Note: the PDK is modified. The flow below ran on ASAP7 with modified .lib files, in which the cells' delays, pin capacitances and power were randomly rescaled. The results are therefore not those of the original ASAP7. The other PDK files (.lef, .gds, wire RC) are unchanged.

==> src/rtl/writeback_stage.sv <==
// MEM/WB pipeline register and writeback logic for the pipelined RV32I core.
// Extends load data, selects the register-file write data and counts retirements.
module writeback_stage #(
  parameter int unsigned DATA_WIDTH    = 32,
  parameter int unsigned ADDRESS_WIDTH = 5
) (
  input  logic                     clk,
  input  logic                     rst,
  input  logic                     StallW,
  input  logic                     FlushW,
  input  logic                     ValidM,
  input  logic                     RegWriteM,
  input  logic [1:0]               ResultSrcM,
  input  logic [2:0]               Funct3M,
  input  logic [ADDRESS_WIDTH-1:0] RdM,
  input  logic [DATA_WIDTH-1:0]    ALUResultM,
  input  logic [DATA_WIDTH-1:0]    ReadDataM,
  input  logic [DATA_WIDTH-1:0]    PCPlus4M,
  output logic [ADDRESS_WIDTH-1:0] RdW,
  output logic [DATA_WIDTH-1:0]    ResultW,
  output logic                     RegWriteW,
  output logic [31:0]              InstRetW
);

  localparam logic [1:0] SrcAlu  = 2'b00;
  localparam logic [1:0] SrcLoad = 2'b01;
  localparam logic [1:0] SrcPc4  = 2'b10;

  localparam logic [2:0] F3Lb  = 3'b000;
  localparam logic [2:0] F3Lh  = 3'b001;
  localparam logic [2:0] F3Lbu = 3'b100;
  localparam logic [2:0] F3Lhu = 3'b101;

  logic                     valid_q;
  logic                     regwrite_q;
  logic [1:0]               src_q;
  logic [2:0]               funct3_q;
  logic [ADDRESS_WIDTH-1:0] rd_q;
  logic [1:0]               off_q;
  logic [DATA_WIDTH-1:0]    alu_q;
  logic [DATA_WIDTH-1:0]    rdata_q;
  logic [DATA_WIDTH-1:0]    pc4_q;
  logic [31:0]              instret_q;

  always_ff @(posedge clk) begin
    if (rst) begin
      valid_q    <= 1'b0;
      regwrite_q <= 1'b0;
      src_q      <= '0;
      funct3_q   <= '0;
      rd_q       <= '0;
      off_q      <= '0;
      alu_q      <= '0;
      rdata_q    <= '0;
      pc4_q      <= '0;
      instret_q  <= '0;
    end else if (FlushW) begin
      // Bubble: counter is left alone, even if a stall is also requested.
      valid_q    <= 1'b0;
      regwrite_q <= 1'b0;
      src_q      <= '0;
      funct3_q   <= '0;
      rd_q       <= '0;
      off_q      <= '0;
      alu_q      <= '0;
      rdata_q    <= '0;
      pc4_q      <= '0;
    end else if (!StallW) begin
      valid_q    <= ValidM;
      regwrite_q <= RegWriteM & ValidM;
      src_q      <= ResultSrcM;
      funct3_q   <= Funct3M;
      rd_q       <= RdM;
      off_q      <= ALUResultM[1:0];
      alu_q      <= ALUResultM;
      rdata_q    <= ReadDataM;
      pc4_q      <= PCPlus4M;
      if (ValidM) begin
        instret_q <= instret_q + 32'd1;
      end
    end
  end

  logic [7:0]            ld_byte;
  logic [15:0]           ld_half;
  logic [DATA_WIDTH-1:0] load_ext;

  always_comb begin
    ld_byte = rdata_q[{off_q, 3'b000} +: 8];
    ld_half = off_q[1] ? rdata_q[31:16] : rdata_q[15:0];
    load_ext = rdata_q;
    case (funct3_q)
      F3Lb:    load_ext = {{(DATA_WIDTH-8){ld_byte[7]}}, ld_byte};
      F3Lbu:   load_ext = {{(DATA_WIDTH-8){1'b0}}, ld_byte};
      F3Lh:    load_ext = {{(DATA_WIDTH-16){ld_half[15]}}, ld_half};
      F3Lhu:   load_ext = {{(DATA_WIDTH-16){1'b0}}, ld_half};
      default: load_ext = rdata_q;
    endcase
  end

  always_comb begin
    ResultW = alu_q;
    case (src_q)
      SrcAlu:  ResultW = alu_q;
      SrcLoad: ResultW = load_ext;
      SrcPc4:  ResultW = pc4_q;
      default: ResultW = alu_q;
    endcase
  end

  // x0 is hardwired to zero, so never raise the write enable for it.
  assign RegWriteW = regwrite_q & (rd_q != '0);
  assign RdW       = rd_q;
  assign InstRetW  = instret_q;

  logic unused_valid;
  assign unused_valid = valid_q;

endmodule

==> config.mk <==
export PLATFORM = asap7
export DESIGN_NAME = writeback_stage
export DESIGN_NICKNAME = d
export VERILOG_FILES = /design/src/rtl/writeback_stage.sv
export SDC_FILE = /design/constraint.sdc
export NUM_CORES = 1
export LEC_CHECK = 0
export ABC_AREA = 1
export BC_NLDM_LIB_FILES = /design/modified/asap7sc7p5t_AO_RVT_FF_nldm_211120.lib /design/modified/asap7sc7p5t_INVBUF_RVT_FF_nldm_220122.lib /design/modified/asap7sc7p5t_OA_RVT_FF_nldm_211120.lib /design/modified/asap7sc7p5t_SIMPLE_RVT_FF_nldm_211120.lib /design/modified/asap7sc7p5t_SEQ_RVT_FF_nldm_220123.lib
export BUFFER_PORTS_ARGS = -buffer_cell BUFx4_ASAP7_75t_R
export CAP_MARGIN = 20
export CORE_ASPECT_RATIO = 0.6
export CORE_UTILIZATION = 50
export CORNER = BC
export CTS_BUF_LIST = BUFx4_ASAP7_75t_R BUFx8_ASAP7_75t_R BUFx16f_ASAP7_75t_R
export DETAILED_ROUTE_END_ITERATION = 8
export GPL_TIMING_DRIVEN = 0
export PLACE_DENSITY = 0.73
export SETUP_SLACK_MARGIN = 5.0
export SLEW_MARGIN = 15
export SYNTH_ARGS = -nofsm -noshare
export SYNTH_HDL_FRONTEND = slang
export SYNTH_SLANG_ARGS = --single-unit
==> constraint.sdc <==
# times in ps, capacitances in fF
create_clock -name clk -period 368 [get_ports clk]
set_clock_uncertainty 5 [all_clocks]
set_input_delay 55.2 -clock clk [delete_from_list [all_inputs] [get_ports clk]]
set_output_delay 55.2 -clock clk [all_outputs]
set_load 2 [all_outputs]
==> asap7_excerpts/config.mk <==
# Excerpt of asap7/config.mk
# The design's config.mk overrides what is set with ?=.
export DONT_USE_CELLS          = *x1p*_ASAP7* *xp*_ASAP7*
export DONT_USE_CELLS          += SDF* ICG*
export IO_PLACER_H             ?= M4
export IO_PLACER_V             ?= M5
export PLACE_DENSITY ?= 0.60
export MIN_ROUTING_LAYER       ?= M2
export MIN_CLK_ROUTING_LAYER   ?= M4
export MAX_ROUTING_LAYER       ?= M7
==> asap7_excerpts/tech.lef <==
# Excerpt of asap7/lef/asap7_tech_1x_201209.lef
LAYER M1
  TYPE ROUTING ;
  DIRECTION VERTICAL ;
  PITCH 0.036 ;
  WIDTH 0.018 ;
END M1
LAYER M2
  TYPE ROUTING ;
  DIRECTION HORIZONTAL ;
  WIDTH 0.018 ;
  PITCH 0.045 0.036 ;
END M2
LAYER M3
  TYPE ROUTING ;
  DIRECTION VERTICAL ;
  PITCH 0.036 ;
  WIDTH 0.018 ;
END M3
LAYER M4
  TYPE ROUTING ;
  DIRECTION HORIZONTAL ;
  PITCH 0.048 ;
  WIDTH 0.024 ;
END M4
LAYER M5
  TYPE ROUTING ;
  DIRECTION VERTICAL ;
  PITCH 0.048 ;
  WIDTH 0.024 ;
END M5
LAYER M6
  TYPE ROUTING ;
  DIRECTION HORIZONTAL ;
  PITCH 0.064 ;
  WIDTH 0.032 ;
END M6
LAYER M7
  TYPE ROUTING ;
  DIRECTION VERTICAL ;
  PITCH 0.064 ;
  WIDTH 0.032 ;
  TYPE ROUTING ;
  DIRECTION VERTICAL ;
END M7
# Excerpt of asap7/lef/asap7sc7p5t_28_R_1x_220121a.lef
SITE asap7sc7p5t
  CLASS CORE ;
  SIZE 0.054 BY 0.270 ;
END asap7sc7p5t
==> asap7_excerpts/setRC.tcl <==
# Excerpt of asap7/setRC.tcl
# kohm/um and fF/um, for estimates until the routed wires are extracted.
set_layer_rc -layer M2 -resistance 4.62311E-02 -capacitance 1.84542E-01
set_layer_rc -layer M3 -resistance 3.63251E-02 -capacitance 1.53955E-01
set_layer_rc -layer M4 -resistance 2.03083E-02 -capacitance 1.89434E-01
set_layer_rc -layer M5 -resistance 1.93005E-02 -capacitance 1.71593E-01
set_layer_rc -layer M6 -resistance 1.18619E-02 -capacitance 1.76146E-01
set_layer_rc -layer M7 -resistance 1.25311E-02 -capacitance 1.47030E-01
set_wire_rc -signal -resistance 3.23151E-02 -capacitance 1.73323E-01
set_wire_rc -clock -resistance 5.13971E-02 -capacitance 1.44549E-01
==> asap7_excerpts/modified/cells.lib <==
/* modified .lib: these are not the original PDK's values */
/* Excerpt of the modified library that the flow read. Cells: for some kinds of gate, the type with
   the most instances after synthesis of the first run. Some cells of the worst setup path after
   layout of the first run are included. Delay tables are given for some arcs of that path, cut to
   the rows and columns near its slews and loads. Further tables are examples, with their first few
   index points only. Units and nominal conditions, the same in each file, are given once.
   Everything else is left out. */
/* /design/modified/asap7sc7p5t_AO_RVT_FF_nldm_211120.lib (modified) */
library (asap7sc7p5t_AO_RVT_FF_nldm_211120) {
  delay_model : table_lookup;
  capacitive_load_unit (1,ff);
  leakage_power_unit : "1pW";
  time_unit : "1ps";
  voltage_unit : "1V";
  nom_voltage : 0.77;
  lu_table_template (delay_template_7x7_x1) {
    variable_1 : input_net_transition;
    variable_2 : total_output_net_capacitance;
  }
  cell (AO21x1_ASAP7_75t_R) {
    area : 0.08748;
    leakage_power () {
      value : 184.534;
    }
    pin (Y) {
      direction : output;
      function : "(A1 * A2) + (B)";
      max_capacitance : 46.08;
    }
    pin (A1) {
      direction : input;
      capacitance : 0.638608;
      rise_capacitance : 0.638608;
      fall_capacitance : 0.629945;
    }
    pin (A2) {
      direction : input;
      capacitance : 0.653198;
      rise_capacitance : 0.653198;
      fall_capacitance : 0.653021;
    }
    pin (B) {
      direction : input;
      capacitance : 0.653497;
      rise_capacitance : 0.645623;
      fall_capacitance : 0.653497;
    }
  }
  cell (AOI21x1_ASAP7_75t_R) {
    area : 0.11664;
    pin (Y) {
      direction : output;
      function : "(!A1 * !B) + (!A2 * !B)";
      max_capacitance : 23.04;
      timing () {
        related_pin : "A1";
        timing_sense : negative_unate;
        timing_type : combinational;
        cell_rise (delay_template_7x7_x1) {
          index_1 ("10, 20, 40");
          index_2 ("1.44, 2.88");
          values ( \
            "11.8813, 16.3967", \
            "14.0294, 19.032", \
            "17.2262, 23.1149" \
          );
        }
      }
    }
    pin (A1) {
      direction : input;
      capacitance : 1.27698;
      rise_capacitance : 1.25998;
      fall_capacitance : 1.27698;
    }
    pin (A2) {
      direction : input;
      capacitance : 1.12246;
      rise_capacitance : 1.12151;
      fall_capacitance : 1.12246;
    }
    pin (B) {
      direction : input;
      capacitance : 1.27887;
      rise_capacitance : 1.27887;
      fall_capacitance : 1.2763;
    }
  }
}
/* /design/modified/asap7sc7p5t_INVBUF_RVT_FF_nldm_220122.lib (modified) */
library (asap7sc7p5t_INVBUF_RVT_FF_nldm_211120) {
  lu_table_template (delay_template_7x7_x1) {
    variable_1 : input_net_transition;
    variable_2 : total_output_net_capacitance;
  }
  cell (BUFx2_ASAP7_75t_R) {
    area : 0.0729;
    leakage_power () {
      value : 139.166;
    }
    pin (Y) {
      direction : output;
      function : "A";
      max_capacitance : 92.16;
    }
    pin (A) {
      direction : input;
      capacitance : 0.784777;
      rise_capacitance : 0.784777;
      fall_capacitance : 0.78432;
    }
  }
  cell (BUFx6f_ASAP7_75t_R) {
    area : 0.1458;
    pin (Y) {
      direction : output;
      function : "A";
      max_capacitance : 184.32;
      timing () {
        related_pin : "A";
        timing_sense : positive_unate;
        timing_type : combinational;
        cell_rise (delay_template_7x7_x1) {
          index_1 ("5, 10, 20, 40, 80");
          index_2 ("2.88, 5.76, 11.52, 23.04");
          values ( \
            "12.1858, 14.0373, 17.2392, 23.12", \
            "13.9032, 15.7454, 18.9195, 24.7978", \
            "16.6665, 18.5301, 21.7179, 27.6319", \
            "20.4523, 22.3681, 25.6358, 31.5478", \
            "25.362, 27.3915, 30.7683, 36.6895" \
          );
        }
      }
    }
    pin (A) {
      direction : input;
      capacitance : 1.8131;
      rise_capacitance : 1.8131;
      fall_capacitance : 1.80828;
    }
  }
  cell (INVx1_ASAP7_75t_R) {
    area : 0.04374;
    leakage_power () {
      value : 33.9208;
    }
    pin (Y) {
      direction : output;
      function : "!A";
      max_capacitance : 46.08;
    }
    pin (A) {
      direction : input;
      capacitance : 0.813622;
      rise_capacitance : 0.813577;
      fall_capacitance : 0.813622;
    }
  }
  cell (INVx2_ASAP7_75t_R) {
    area : 0.05832;
    pin (Y) {
      direction : output;
      function : "!A";
      max_capacitance : 92.16;
      timing () {
        related_pin : "A";
        timing_sense : negative_unate;
        timing_type : combinational;
        cell_fall (delay_template_7x7_x1) {
          index_1 ("20, 40");
          index_2 ("1.44, 2.88, 5.76");
          values ( \
            "6.60617, 9.25491, 13.3019", \
            "8.29054, 11.8701, 17.2738" \
          );
        }
      }
    }
    pin (A) {
      direction : input;
      capacitance : 1.57134;
      rise_capacitance : 1.57019;
      fall_capacitance : 1.57134;
    }
  }
}
/* /design/modified/asap7sc7p5t_OA_RVT_FF_nldm_211120.lib (modified) */
library (asap7sc7p5t_OA_RVT_FF_nldm_211120) {
  lu_table_template (delay_template_7x7_x1) {
    variable_1 : input_net_transition;
    variable_2 : total_output_net_capacitance;
  }
  power_lut_template (power_template_7x7_x1) {
    variable_1 : input_transition_time;
    variable_2 : total_output_net_capacitance;
  }
  cell (OA211x2_ASAP7_75t_R) {
    area : 0.11664;
    leakage_power () {
      value : 148.325;
    }
    pin (Y) {
      direction : output;
      function : "(A1 * B * C) + (A2 * B * C)";
      max_capacitance : 92.16;
      internal_power () {
        related_pin : "C";
        when : "(!A1 * A2 * B)";
        rise_power (power_template_7x7_x1) {
          index_1 ("5, 10");
          index_2 ("1.44, 2.88");
          values ( \
            "0.452299, 0.464123", \
            "0.448104, 0.459528" \
          );
        }
      }
    }
    pin (A1) {
      direction : input;
      capacitance : 0.573636;
      rise_capacitance : 0.568837;
      fall_capacitance : 0.573636;
    }
    pin (A2) {
      direction : input;
      capacitance : 0.604644;
      rise_capacitance : 0.604271;
      fall_capacitance : 0.604644;
    }
    pin (B) {
      direction : input;
      capacitance : 0.463238;
      rise_capacitance : 0.463238;
      fall_capacitance : 0.456108;
    }
    pin (C) {
      direction : input;
      capacitance : 0.474097;
      rise_capacitance : 0.474097;
      fall_capacitance : 0.465491;
    }
  }
  cell (OAI21x1_ASAP7_75t_R) {
    area : 0.11664;
    pin (Y) {
      direction : output;
      function : "(!A1 * !A2) + (!B)";
      max_capacitance : 46.08;
      timing () {
        related_pin : "A2";
        timing_sense : negative_unate;
        timing_type : combinational;
        cell_rise (delay_template_7x7_x1) {
          index_1 ("10, 20, 40");
          index_2 ("0.72, 1.44, 2.88, 5.76");
          values ( \
            "8.621, 10.4875, 14.1234, 21.3189", \
            "10.4099, 12.5418, 16.4726, 23.7036", \
            "13.0042, 15.6077, 20.162, 28.2181" \
          );
        }
      }
    }
    pin (A1) {
      direction : input;
      capacitance : 1.31356;
      rise_capacitance : 1.31356;
      fall_capacitance : 1.29842;
    }
    pin (A2) {
      direction : input;
      capacitance : 1.14366;
      rise_capacitance : 1.14227;
      fall_capacitance : 1.14366;
    }
    pin (B) {
      direction : input;
      capacitance : 1.46162;
      rise_capacitance : 1.46097;
      fall_capacitance : 1.46162;
    }
  }
}
/* /design/modified/asap7sc7p5t_SIMPLE_RVT_FF_nldm_211120.lib (modified) */
library (asap7sc7p5t_SIMPLE_RVT_FF_nldm_250407) {
  lu_table_template (delay_template_7x7) {
    variable_1 : input_net_transition;
    variable_2 : total_output_net_capacitance;
  }
  power_lut_template (power_template_7x7) {
    variable_1 : input_transition_time;
    variable_2 : total_output_net_capacitance;
  }
  cell (AND3x1_ASAP7_75t_R) {
    area : 0.08748;
    cell_leakage_power : 121.872;
    leakage_power () {
      value : 121.872;
    }
    pin (Y) {
      direction : output;
      function : "(A * B * C)";
      max_capacitance : 46.08;
      timing () {
        related_pin : "A";
        timing_sense : positive_unate;
        timing_type : combinational;
        cell_rise (delay_template_7x7) {
          index_1 ("5, 10");
          index_2 ("0.72, 1.44, 2.88");
          values ( \
            "16.9965, 19.7588, 24.4757", \
            "18.3515, 21.0985, 25.808" \
          );
        }
      }
    }
    pin (A) {
      direction : input;
      capacitance : 0.718654;
      rise_capacitance : 0.717664;
      fall_capacitance : 0.718654;
    }
    pin (B) {
      direction : input;
      capacitance : 0.673692;
      rise_capacitance : 0.673692;
      fall_capacitance : 0.661404;
    }
    pin (C) {
      direction : input;
      capacitance : 0.709959;
      rise_capacitance : 0.709959;
      fall_capacitance : 0.696826;
    }
  }
  cell (NAND2x1_ASAP7_75t_R) {
    area : 0.08748;
    cell_leakage_power : 114.646;
    leakage_power () {
      value : 114.646;
    }
    pin (Y) {
      direction : output;
      function : "(!A) + (!B)";
      max_capacitance : 46.08;
      timing () {
        related_pin : "A";
        timing_sense : negative_unate;
        timing_type : combinational;
        cell_rise (delay_template_7x7) {
          index_1 ("5, 10, 20");
          index_2 ("0.72, 1.44");
          values ( \
            "7.44474, 9.36691", \
            "9.01822, 10.9519", \
            "11.8025, 14.1033" \
          );
        }
      }
      internal_power () {
        related_pin : "B";
        rise_power (power_template_7x7) {
          index_1 ("5, 10");
          index_2 ("0.72, 1.44, 2.88");
          values ( \
            "0.347049, 0.379437, 0.409071", \
            "0.316529, 0.344629, 0.377313" \
          );
        }
      }
    }
    pin (A) {
      direction : input;
      capacitance : 1.51057;
      rise_capacitance : 1.51057;
      fall_capacitance : 1.46343;
    }
    pin (B) {
      direction : input;
      capacitance : 1.51277;
      rise_capacitance : 1.51052;
      fall_capacitance : 1.51277;
    }
  }
  cell (NOR2x1_ASAP7_75t_R) {
    area : 0.08748;
    cell_leakage_power : 85.3236;
    leakage_power () {
      value : 85.3236;
    }
    pin (Y) {
      direction : output;
      function : "(!A * !B)";
      max_capacitance : 46.08;
      timing () {
        related_pin : "B";
        timing_sense : negative_unate;
        timing_type : combinational;
        cell_fall (delay_template_7x7) {
          index_1 ("10, 20");
          index_2 ("1.44, 2.88, 5.76");
          values ( \
            "7.89292, 10.9439, 16.8605", \
            "9.94106, 13.581, 19.5848" \
          );
        }
      }
    }
    pin (A) {
      direction : input;
      capacitance : 1.5579;
      rise_capacitance : 1.50543;
      fall_capacitance : 1.5579;
    }
    pin (B) {
      direction : input;
      capacitance : 1.57899;
      rise_capacitance : 1.57899;
      fall_capacitance : 1.57619;
    }
  }
  cell (OR3x2_ASAP7_75t_R) {
    area : 0.10206;
    cell_leakage_power : 127.486;
    leakage_power () {
      value : 127.486;
    }
    pin (Y) {
      direction : output;
      function : "(A) + (B) + (C)";
      max_capacitance : 92.16;
      timing () {
        related_pin : "B";
        timing_sense : positive_unate;
        timing_type : combinational;
        cell_fall (delay_template_7x7) {
          index_1 ("10, 20");
          index_2 ("5.76, 11.52");
          values ( \
            "35.5416, 44.1872", \
            "37.9828, 46.6286" \
          );
        }
      }
    }
    pin (A) {
      direction : input;
      capacitance : 0.903308;
      rise_capacitance : 0.903308;
      fall_capacitance : 0.90188;
    }
    pin (B) {
      direction : input;
      capacitance : 0.846125;
      rise_capacitance : 0.829783;
      fall_capacitance : 0.846125;
    }
    pin (C) {
      direction : input;
      capacitance : 0.887903;
      rise_capacitance : 0.869908;
      fall_capacitance : 0.887903;
    }
  }
}
/* /design/modified/asap7sc7p5t_SEQ_RVT_FF_nldm_220123.lib (modified) */
library (asap7sc7p5t_SEQ_RVT_FF_nldm_220123) {
  lu_table_template (delay_template_7x7) {
    variable_1 : input_net_transition;
    variable_2 : total_output_net_capacitance;
  }
  power_lut_template (passive_power_template_7x1) {
    variable_1 : input_transition_time;
  }
  cell (DFFHQNx1_ASAP7_75t_R) {
    area : 0.2916;
    leakage_power () {
      value : 280.298;
    }
    pin (QN) {
      direction : output;
      function : "IQN";
      max_capacitance : 46.08;
    }
    pin (CLK) {
      direction : input;
      capacitance : 0.485469;
      rise_capacitance : 0.481228;
      fall_capacitance : 0.485469;
      internal_power () {
        when : "(!D * !QN)";
        fall_power (passive_power_template_7x1) {
          index_1 ("5, 10");
          values ( \
            "1.02921, 1.0209" \
          );
        }
      }
    }
    pin (D) {
      direction : input;
      capacitance : 0.577855;
      rise_capacitance : 0.577855;
      fall_capacitance : 0.575908;
    }
    ff (IQN,IQNN) {
      clocked_on : "CLK";
      next_state : "!D";
    }
  }
  cell (DFFHQNx2_ASAP7_75t_R) {
    area : 0.30618;
    pin (QN) {
      direction : output;
      function : "IQN";
      max_capacitance : 92.16;
      timing () {
        related_pin : "CLK";
        timing_sense : non_unate;
        timing_type : rising_edge;
        cell_rise (delay_template_7x7) {
          index_1 ("10, 20");
          index_2 ("1.44, 2.88");
          values ( \
            "53.2206, 58.2287", \
            "56.5847, 61.5922" \
          );
        }
      }
    }
    pin (CLK) {
      direction : input;
      capacitance : 0.485422;
      rise_capacitance : 0.481196;
      fall_capacitance : 0.485422;
    }
    pin (D) {
      direction : input;
      capacitance : 0.578044;
      rise_capacitance : 0.578044;
      fall_capacitance : 0.576072;
    }
    ff (IQN,IQNN) {
      clocked_on : "CLK";
      next_state : "!D";
    }
  }
}
# results with the modified .lib
---- The excerpt's cells in the synthesized netlist of the first run ----
cells by type
  cell                           number  total area (sq um)
  DFFHQNx1                       139     40.532
  NAND2x1                        137     11.985
  NOR2x1                         91      7.961
  OA211x2                        82      9.564
  INVx1                          81      3.543
  BUFx2                          53      3.864
  OAI21x1                        41      4.782
  AND3x1                         16      1.400
  AO21x1                         15      1.312
  AOI21x1                        12      1.400
  INVx2                          2       0.117
  BUFx6f                         1       0.146
  OR3x2                          1       0.102
  types not in the excerpt (16)  169     20.150
  total                          840     106.857

---- Cell delays on the worst setup path of the routed design of the first run ----
Extracted parasitics: loads include the wires, and delays are computed at the effective capacitance, not at the whole load.
launch
  path kind ............................... register to output
  launch clock arrival .................... 100.8 ps
arc by arc
  cell      pins     transitions  input wire delay (ps)  input transition (ps)  load (fF)  arc delay (ps)
  DFFHQNx2  CLK->QN  rise->rise   0.0                    12.4                   2.67       58.3
  INVx2     A->Y     rise->fall   0.2                    25.2                   5.14       13.3
  OR3x2     B->Y     fall->fall   0.2                    17.7                   8.61       40.5
  NOR2x2    B->Y     fall->rise   2.9                    34.7                   2.65       12.0
  NOR2x1    B->Y     rise->fall   0.2                    15.5                   2.03       10.3
  AOI21x1   A1->Y    fall->rise   0.2                    14.6                   1.83       14.1
  BUFx6f    A->Y     rise->rise   0.1                    20.9                   9.24       20.1
  BUFx6f    A->Y     rise->rise   1.3                    15.4                   10.04      19.4
  NOR2x1    B->Y     rise->fall   0.5                    15.4                   1.72       9.6
  OAI21x1   A2->Y    fall->rise   0.2                    13.6                   1.78       12.0
  BUFx4f    A->Y     rise->rise   0.3                    23.9                   2.35       18.2
end of the path
  arrival ................................. 334.7 ps
  required time ........................... 307.8 ps
  slack ................................... -26.9 ps

# results with the modified .lib
==> qor.yml, run 1 <==
sta:
  relSlewSlack_pct: 63.34
  fmax_ghz: 2.532
  setup_viol: 31
  rsz0062_at_grt: "yes"
  tightest_slew_ps: 117.3
  setup_ws_ps: -26.94
  fin_crit_sh_pct: 107.3
  final_hold_viol_count: 0
  min_period_ps: 394.9
  maxSlewViolCount: 0
setup_path:
  critPathRequiredTime_ps: 308
  reg2regPathDepth: 7
  cp_cell_sequence: "INVx2, OR3x2, NOR2x2, NOR2x1, AOI21x1, BUFx6f, BUFx6f, NOR2x1, OAI21x1, BUFx4f"
  criticalPathCategory: "flip-flop to output port"
  arrival_ps: 335
  critPathLaunchType: "flip-flop"
  critPathMaxStageDelay_ps: 58
  cp-end-kind: "output port"
  crit_path_top_delay_cell: "DFFHQNx2"
  critical_path.max_fanout: 7
synth:
  synth-adder-area-share_pct: 0
  synth_comb_area_leader: "compound AO/OA/AOI/OAI gates"
  ys_dominant_reg_cell: "DFFHQNx1"
  async_flop_share_pct: 0
  avgSynthCellArea_um2: 0.1272
  synth.net_count: 952
  netlist_instances: 840
  syn-cell-area_um2: 106.9
  synth_compound_area_share_pct: 30.02
  ys_ff_latch: 139
  synth_simple_gate_area_share_pct: 24.40
  ys_warn_count: 1
  ys_types: 29
  synth-seq-area-share_pct: 37.93
  synth_xor_area_share_pct: 0
die:
  die_h_um: 13.32
  die_w_um: 20.87
  die_area_um2: 278.1
  core-area_um2: 208.6
  start_util_pct: 51.22
  rows: 41
  ioPinCount: 182
route:
  drcViolationCount: 0
  vias: 9905
  drtPass1Iterations: 4
  wirelength_um: 3138
  m4_length_um: 505
  first_iter_violations: 258
  drt-wirelength-per-cell_um: 2.182
  wl_m3_um: 1235
  viasPerCell: 6.888
  wl_m2_um: 1285
  ant_nets: 0
pwr:
  p_switching_uw: 433.1
  intPower_mw: 1.581
  p_leak_nw: 172.6
  pwr-share-seq_pct: 42.4
  p_comb_share_pct: 17.6
  switching_share_pct: 21.50
  power_per_cell_area_nw_per_um2: 12770
  clkPwrFrac_pct: 40.0
  irDropWorstVdd_mv: 7.093
run_status:
  status: "finished with violations"
  violations: "setup timing"
clocking:
  clock_latency_ps: 102
  clock_sinks: 139
  cts.clk_slew.worst_paths_ps: 12
  h-tree-depth: 4
  cts_tree: "done"
  numCtsBuffers: 17
  clockBufferDepth: 2
  root_buffer: "BUFx4"
grt:
  busiest_layer: "M2"
  grtUsagem3_pct: 20.73
  overflow: 0
  grt_pass1_vias: 8624
  groute.usage.overall_pct: 13.24
  use_m4_pct: 5.668
  grt_max_degree: 17
  grt_pass1_wl_um: 4571
  m2_usage_pct: 35.29
final_layout:
  diodes: 0
  final_common_cell: "BUFx2"
  drive_gt1_share_pct: 59.81
  fin_area_um2: 157.8
  nets: 1456
  layout_common_cells: "BUFx2, BUFx4, DFFHQNx1"
  syn_to_final_growth_pct: 47.70
  utilization_pct: 75.65
  fillers: 1018
min_path:
  hold_path_depth: 4
  hold_class: "input pin to flip-flop"
flow_run:
  max-cap-violations: 0
placement:
  placed_cell_area_um2: 127.5
  place_hpwl_um: 2232
  place.gp.congestion: 0.6051
  portBuffers: 179
[through the flow]
step	setup TNS, ps	hold WS [ps]	instances	total power [mW]	setup slack, ps
5_1_grt	-792.7	0.1572	1438	2.047	-36.69
6_report	-513.6	2.140	1438	2.015	-26.94
3_5_place_dp	0	49.31	1101	1.141	46.72
4_1_cts	-481.9	-25.98	1366	1.987	-27.00
3_3_place_gp	0	48.55	1101	1.141	45.98
2_1_floorplan	0	46.33	840	1.055	88.07
[layer usage]
layer / up-vias / share of wire, %
M7: - / 0.032
M6: 2 / 0
M5: 4 / 3.5
M4: 122 / 16
M3: 785 / 39
M2: 5144 / 41
M1: 3848 / -
[worst max-delay path: cells and delay by family, from the launching register on]
family | cells | cell delay, ps
AOI/OAI and AO/OA | 2 | 26
buffers and inverters | 4 | 71
and+or+nand+nor | 4 | 72
DFF | 1 | 58
[power by group through the flow]
| stage | Clock, mW | Combinational [mW] | Sequential (mW) |
|---|---|---|---|
| after global placement | 0 | 0.262 | 0.879 |
| after global routing | 0.828 | 0.364 | 0.855 |
| after CTS | 0.805 | 0.327 | 0.855 |
| after floorplan | 0 | 0.180 | 0.876 |
| final | 0.806 | 0.354 | 0.855 |
| after detailed placement | 0 | 0.262 | 0.879 |
[path summary, 6_finish.rpt]
| path | from | endpoint | slack [ps] |
|---|---|---|---|
| setup reg to reg | InstRetW[8]$_SDFFE_PP0P_ | InstRetW[18]$_SDFFE_PP0P_ | 103 |
| setup / recovery | funct3_q[1]$_SDFFE_PP0N_ | ResultW[21] | -27 |
| hold reg to reg | InstRetW[1]$_SDFFE_PP0P_ | InstRetW[1]$_SDFFE_PP0P_ | 52 |
| hold / removal | PCPlus4M[23] | pc4_q[23]$_SDFFE_PP0N_ | 2 |
[what timing repair did]
action,CTS,global route
resized for setup,37,25
gates cloned,1,2
pin swaps,4,15
hold buffers,228,67
endpoints found under the setup margin,32,29
endpoints found under the hold margin,115,38
setup buffers,5,3
[state kept, by name, summed over array words and instances (netlist names)]
signal	flops
off_q	1
src_q	2
rdata_q	32
pc4_q	32
RdW	5
alu_q	31
InstRetW	32
funct3_q	3
regwrite_q	1
[cells in the mapped netlist (2+ instances only)]
library cell	n	area share (%)
INVx1	81	3.3
AND4x1	5	0.48
OAI21x1	41	4.5
OA211x2	82	9.0
BUFx3	2	0.16
NOR3x1	7	1.1
OA22x2	47	6.4
OA21x2	80	7.6
AO21x1	15	1.2
INVx2	2	0.11
NOR2x1	91	7.4
DFFHQNx1	139	38
NAND3x1	4	0.60
AOI21x1	12	1.3
NOR2x2	2	0.27
AND3x1	16	1.3
BUFx2	53	3.6
AND2x2	14	1.1
NAND2x1	137	11
[kinds of logic after synthesis]
| logic type | Yosys count |
|---|---|
| AO/OA/AOI/OAI | 277 |
| buffers and inverters | 141 |
| flip-flops | 139 |
| AND/OR/NAND/NOR | 283 |
[final cells by class]
type / count / area [um2] / area share (%)
multi-input cells: 560 / 58.67 / 37.17
repair buffers: 485 / 41.48 / 26.28
flip-flops and latches: 139 / 40.55 / 25.69
clock buffers: 19 / 5.438 / 3.446
plain buffers: 57 / 4.913 / 3.113
inverters: 84 / 3.732 / 2.365
well taps: 82 / 2.391 / 1.515
clock inverters: 12 / 0.6561 / 0.4157
Power figures use the tool's default switching activity.
==> run 2, diff against run 1 <==
--- a/config.mk
+++ b/config.mk
@@ -7,15 +7,15 @@
 export LEC_CHECK = 0
 export ABC_AREA = 1
 export BC_NLDM_LIB_FILES = /design/modified/asap7sc7p5t_AO_RVT_FF_nldm_211120.lib /design/modified/asap7sc7p5t_INVBUF_RVT_FF_nldm_220122.lib /design/modified/asap7sc7p5t_OA_RVT_FF_nldm_211120.lib /design/modified/asap7sc7p5t_SIMPLE_RVT_FF_nldm_211120.lib /design/modified/asap7sc7p5t_SEQ_RVT_FF_nldm_220123.lib
-export BUFFER_PORTS_ARGS = -buffer_cell BUFx4_ASAP7_75t_R
 export CAP_MARGIN = 20
 export CORE_ASPECT_RATIO = 0.6
 export CORE_UTILIZATION = 50
 export CORNER = BC
 export CTS_BUF_LIST = BUFx4_ASAP7_75t_R BUFx8_ASAP7_75t_R BUFx16f_ASAP7_75t_R
 export DETAILED_ROUTE_END_ITERATION = 8
+export DONT_BUFFER_PORTS = 1
 export GPL_TIMING_DRIVEN = 0
-export PLACE_DENSITY = 0.73
+export PLACE_DENSITY = 0.66
 export SETUP_SLACK_MARGIN = 5.0
 export SLEW_MARGIN = 15
 export SYNTH_ARGS = -nofsm -noshare
# results with the modified .lib
==> qor.yml, run 2 (synthesis results as in run 1) <==
die:
  ioPinCount: 182  # unchanged
  die_h_um: 13.32  # unchanged
  start_util_pct: 51.22  # unchanged
  die_w_um: 20.87  # unchanged
  core-area_um2: 208.6  # unchanged
  die_area_um2: 278.1  # unchanged
  rows: 41  # unchanged
sta:
  setup_viol: 15  # -52%
  min_period_ps: 373.9  # -21.05 ps
  setup_ws_ps: -5.892  # +21.05 ps
  fmax_ghz: 2.675  # +5.6%
  tightest_slew_ps: 115.9  # -1.398 ps
  fin_crit_sh_pct: 101.6  # -5.7 points
  final_hold_viol_count: 4  # +4
  relSlewSlack_pct: 63.78  # +0.44 points
  timing.hold.ws_ps: -1.238  # -3.378 ps
  rsz0062_at_grt: "yes"
  maxSlewViolCount: 0  # unchanged
clocking:
  cts.clk_slew.worst_paths_ps: 12  # about the same
  numCtsBuffers: 17  # unchanged
  clockBufferDepth: 2  # unchanged
  clock_sinks: 139  # unchanged
  clock_latency_ps: 101  # about the same
  h-tree-depth: 4  # unchanged
  root_buffer: "BUFx4"
  cts_tree: "done"
setup_path:
  critical_path.max_fanout: 6  # -1
  cp-end-kind: "output port"
  crit_path_start: "alu_q[1]$_SDFFE_PP0N_"
  criticalPathCategory: "flip-flop to output port"
  critPathLaunchType: "flip-flop"
  crit_end: "ResultW[20]"
  critPathMaxStageDelay_ps: 49  # -10 ps
  cp_cell_sequence: "BUFx3, NOR2x1, INVx1, OA21x2, NOR2x1, NOR2x1, AOI21x1, BUFx6f, BUFx3, NOR2x1, OAI21x1"
  reg2regPathDepth: 7  # unchanged
  reg2reg_from: "InstRetW[8]$_SDFFE_PP0P_"
  crit_cells: 11  # +1
  crit_family: "buffers and inverters"
  worstPathBufferInverterCount: 4  # unchanged
  critPathMostFrequentCell: "NOR2x1"
  r2r-end: "InstRetW[18]$_SDFFE_PP0P_"
  critPathRequiredTime_ps: 308  # about the same
  arrival_ps: 314  # -21 ps
  regToRegSetupSlack_ps: 101  # -3 ps
  crit_path_top_delay_cell: "DFFHQNx1"
final_layout:
  nets: 1407  # -3.4%
  final_common_cell: "BUFx2"
  syn_to_final_growth_pct: 38.57
  layout_common_cells: "BUFx2, DFFHQNx1, NAND2x1"
  drive_gt1_share_pct: 58.03  # -1.8 points
  diodes: 0  # unchanged
route:
  viasPerCell: 7.168  # +4.1%
  ant_nets: 0  # unchanged
  drt-wirelength-per-cell_um: 2.340  # +7.2%
  drtPass1Iterations: 4  # unchanged
  wirelength_um: 3253  # +3.7%
  drcViolationCount: 0  # unchanged
  first_iter_violations: 125  # -52%
  vias: 9964  # +0.60%
pwr:
  power_per_cell_area_nw_per_um2: 13550  # +6.2%
  irDropWorstVdd_mv: 6.131  # -14%
  p_leak_nw: 155.1  # -10%
  fin_total_pwr_mw: 2.007  # -0.38%
run_status:
  violations: "hold timing, setup timing"
  status: "finished with violations"
placement:
  portBuffers: 0  # -100%
  place_hpwl_um: 2295  # +2.8%
  place.gp.congestion: 0.5777  # -4.5%
grt:
  groute.usage.overall_pct: 12.98  # -0.26 points
  overflow: 0  # unchanged
  grt_max_degree: 17  # unchanged
  grt_pass1_wl_um: 4455  # -2.5%
  grt_pass1_vias: 8126  # -5.8%
flow_run:
  max-cap-violations: 0  # unchanged
min_path:
  hold_class: "input pin to flip-flop"
## run 2: changes by cell type in the layout (fill, tap and decap cells not counted), sizes merged
cell / delta
INV: +1
BUF: -49
## run 2: area by class of cell
type / instances / area, um2
multi-input combinational: 560 / 58.44
buffer: 57 / 4.476
inverter: 84 / 3.732
sequential: 139 / 40.55
tap: 82 / 2.391
clock buffer: 19 / 5.657
clock inverter: 13 / 0.7290
timing repair buffer: 436 / 32.11
fill: 998 / 60.55
## run 2: power breakdown
group | switching, mW | internal, mW
Combinational | 0.130 | 0.188
Clock | 0.288 | 0.546
Sequential | 0.0197 | 0.835
Total | 0.438 | 1.57
## run 2: worst register-to-register path: stages (launching register included)
cell	delay, ps
DFFHQNx1	73
NOR2x1	31
NAND2x1	24
NOR2x1	16
NAND2x1	29
NOR2x2	24
AO21x1	32
AOI21x1	14
## run 2: worst min path at each step
stage	from	end	slack (ps)	cells past startpoint
4_1_cts	ReadDataM[1]	rdata_q[1]$_SDFFE_PP0N_	-45	2
3_3_place_gp	InstRetW[1]$_SDFFE_PP0P_	InstRetW[1]$_SDFFE_PP0P_	47	1
3_5_place_dp	InstRetW[1]$_SDFFE_PP0P_	InstRetW[1]$_SDFFE_PP0P_	52	1
6_report	ReadDataM[9]	rdata_q[9]$_SDFFE_PP0N_	-1	5
2_1_floorplan	InstRetW[1]$_SDFFE_PP0P_	InstRetW[1]$_SDFFE_PP0P_	46	1
5_1_grt	ReadDataM[9]	rdata_q[9]$_SDFFE_PP0N_	-4	5
## run 2: per-stage QoR
stage	setup slack (ps)	setup TNS, ps	cells	util, %	cell area, um2
after global placement	69.96	0	922	52.37	109.2
after CTS	-7.327	-92.55	1157	62.83	131.1
after global routing	-14.99	-212.3	1390	70.98	148.1
after detailed placement	69.26	0	922	52.37	109.2
final	-5.892	-65.93	1390	70.98	148.1
after floorplan	88.07	0	840	-	106.9
## run 2: metal layers
metal	track usage, %	vias to the layer above	wire length [um]
M7	0	-	0
M6	0	0	1
M5	3.557	2	118
M4	6.442	134	487
M3	21.61	860	1390
M2	32.73	5218	1255
M1	-	3750	-
## run 2: repair_timing
action | in CTS | in global routing
hold buffers | 194 | 232
setup endpoints to repair | 32 | 24
setup buffers | 8 | 1
gates resized for setup | 10 | 0
hold endpoints to repair | 121 | 119
gates cloned | 1 | 0
pin swaps | 5 | 15
==> run 3, diff against run 2 <==
--- a/config.mk
+++ b/config.mk
@@ -14,7 +14,6 @@
 export CTS_BUF_LIST = BUFx4_ASAP7_75t_R BUFx8_ASAP7_75t_R BUFx16f_ASAP7_75t_R
 export DETAILED_ROUTE_END_ITERATION = 8
 export DONT_BUFFER_PORTS = 1
-export GPL_TIMING_DRIVEN = 0
 export PLACE_DENSITY = 0.66
 export SETUP_SLACK_MARGIN = 5.0
 export SLEW_MARGIN = 15
# results with the modified .lib
==> qor.yml, run 3 (synthesis results as in run 1) <==
run_status:
  status: "finished with violations"
  violations: "hold timing, setup timing"
placement:
  place.gp.congestion: 0.5883  # +1.8%
  dp_slack_ps: 60.66  # -8.594 ps
  place_hpwl_um: 2069  # -9.8%
  portBuffers: 0  # unchanged
  dp.cells: 874  # -5.2%
setup_path:
  arrival_ps: 315  # about the same
  regToRegSetupSlack_ps: 102  # about the same
  reg2reg_from: "InstRetW[8]$_SDFFE_PP0P_"
  critPathLaunchType: "flip-flop"
  reg2regPathDepth: 7  # unchanged
  criticalPathCategory: "flip-flop to output port"
  critical_path.max_fanout: 16  # +10
  r2r-end: "InstRetW[18]$_SDFFE_PP0P_"
  critPathRequiredTime_ps: 308  # about the same
  cp-end-kind: "output port"
clocking:
  numCtsBuffers: 17  # unchanged
  cts_tree: "done"
  h-tree-depth: 4  # unchanged
  root_buffer: "BUFx4"
  clock_sinks: 139  # unchanged
  cts.clk_slew.worst_paths_ps: 12  # about the same
  clock_latency_ps: 102  # about the same
  clockBufferDepth: 2  # unchanged
pwr:
  p_leak_nw: 149.2  # -3.8%
  power_per_cell_area_nw_per_um2: 13830  # +2.0%
  irDropWorstVdd_mv: 6.110  # -0.35%
route:
  vias: 9603  # -3.6%
  drt-wirelength-per-cell_um: 2.363  # +0.97%
  wl_m3_um: 1322  # -4.9%
  viasPerCell: 7.308  # +2.0%
  wirelength_um: 3105  # -4.5%
  drtPass1Iterations: 4  # unchanged
  m4_length_um: 448  # -8.0%
  wl_m2_um: 1219  # -2.9%
  ant_nets: 0  # unchanged
  first_iter_violations: 216  # +73%
  drcViolationCount: 0  # unchanged
min_path:
  hold_path_depth: 3  # -2
  min_to: "rdata_q[16]$_SDFFE_PP0N_"
  min-delay-start: "ReadDataM[16]"
  hold_class: "input pin to flip-flop"
die:
  die_area_um2: 278.1  # unchanged
  start_util_pct: 51.22  # unchanged
  core-area_um2: 208.6  # unchanged
  ioPinCount: 182  # unchanged
  rows: 41  # unchanged
  die_h_um: 13.32  # unchanged
  die_w_um: 20.87  # unchanged
grt:
  groute.usage.overall_pct: 12.14  # -0.84 points
  grt_pass1_vias: 7469  # -8.1%
  grt_max_degree: 188  # +171
  grtUsagem3_pct: 19.20  # -2.4 points
  overflow: 0  # unchanged
  m2_usage_pct: 31.81  # -0.92 points
  busiest_layer: "M2"
  use_m4_pct: 6.146  # -0.30 points
  grt_pass1_wl_um: 4156  # -6.7%
final_layout:
  diodes: 0  # unchanged
  fillers: 993  # -0.50%
  utilization_pct: 68.38  # -2.6 points
  layout_common_cells: "BUFx2, DFFHQNx1, NAND2x1"
  syn_to_final_growth_pct: 33.51
  nets: 1331  # -5.4%
  final_common_cell: "BUFx2"
  drive_gt1_share_pct: 55.52  # -2.5 points
  stdcell_count: 1314  # -5.5%
sta:
  fin_crit_sh_pct: 101.8  # +0.23 points
  tightest_slew_ps: 271.9  # +155.9 ps
  maxSlewViolCount: 0  # unchanged
  setup_ws_ps: -6.721  # -0.8290 ps
  fmax_ghz: 2.669  # -0.22%
  relSlewSlack_pct: 15.04  # -49 points
  setup_viol: 16  # +1
  timing.hold.ws_ps: -18.66  # -17.42 ps
  final_hold_viol_count: 38  # +34
  rsz0062_at_grt: "yes"
  min_period_ps: 374.7  # +0.8290 ps
flow_run:
  max-cap-violations: 0  # unchanged
run 3: cell count changes in the layout (fill, tap and decap cells not counted), sizes merged:
cell,delta
BUF,-76
run 3: how the worst max path moves through the flow:
| stage | start | endpoint | cells after the start |
|---|---|---|---|
| final | funct3_q[0]$_SDFFE_PP0N_ | ResultW[19] | 8 |
| after global routing | funct3_q[0]$_SDFFE_PP0N_ | ResultW[19] | 8 |
| after CTS | funct3_q[0]$_SDFFE_PP0N_ | ResultW[19] | 8 |
| after detailed placement | StallW | InstRetW[20]$_SDFFE_PP0P_ | 7 |
| after global placement | StallW | InstRetW[20]$_SDFFE_PP0P_ | 7 |
| after floorplan | funct3_q[1]$_SDFFE_PP0N_ | ResultW[21] | 9 |
run 3: power by group:
group | switching [mW] | internal [mW]
clock | 0.292 | 0.529
combinational | 0.113 | 0.185
sequential | 0.0201 | 0.835
total | 0.425 | 1.55
run 3: per-stage QoR:
stage	total power [mW]	hold slack, ps	cell area (um2)	TNS [ps]
finish	1.973	-18.66	142.7	-55.77
floorplan	1.055	46.33	106.9	0
global route	2.002	-20.12	142.7	-176.7
CTS	1.898	-42.89	125.5	-21.77
global placement	1.049	47.67	105.7	0
detailed placement	1.051	47.91	105.7	0
run 3: area by class of cell:
class | count | area, um2 | area share (%)
Clock buffer | 19 | 5.438 | 3.812
Clock inverter | 13 | 0.8311 | 0.5825
Inverter | 84 | 3.762 | 2.637
Multi-Input combinational cell | 560 | 58.26 | 40.84
Sequential cell | 139 | 40.55 | 28.42
Tap cell | 82 | 2.391 | 1.676
Timing Repair Buffer | 417 | 31.43 | 22.03
run 3: worst max-delay path: stages (launching register included):
cell and delay (ps):
DFFHQNx1 59, INVx1 16, OR3x2 36, NOR2x2 11, NOR2x1 11, AOI21x1 15, BUFx10 27, NOR2x1 13
OAI21x1 15
run 3: what timing repair did:
action / 4_1_cts / 5_1_grt
setup buffers: 1 / 1
resized for setup: 10 / 6
hold endpoints to repair: 121 / 118
setup endpoints to repair: 31 / 31
hold buffers: 182 / 220
gates cloned: 0 / 2
pin swaps: 1 / 0
run 3: per-layer routing:
layer,vias to the layer above,part of all wire (%)
M6,0,0
M7,-,0
M2,5047,39
M5,0,3.7
M3,818,43
M1,3598,-
M4,140,14
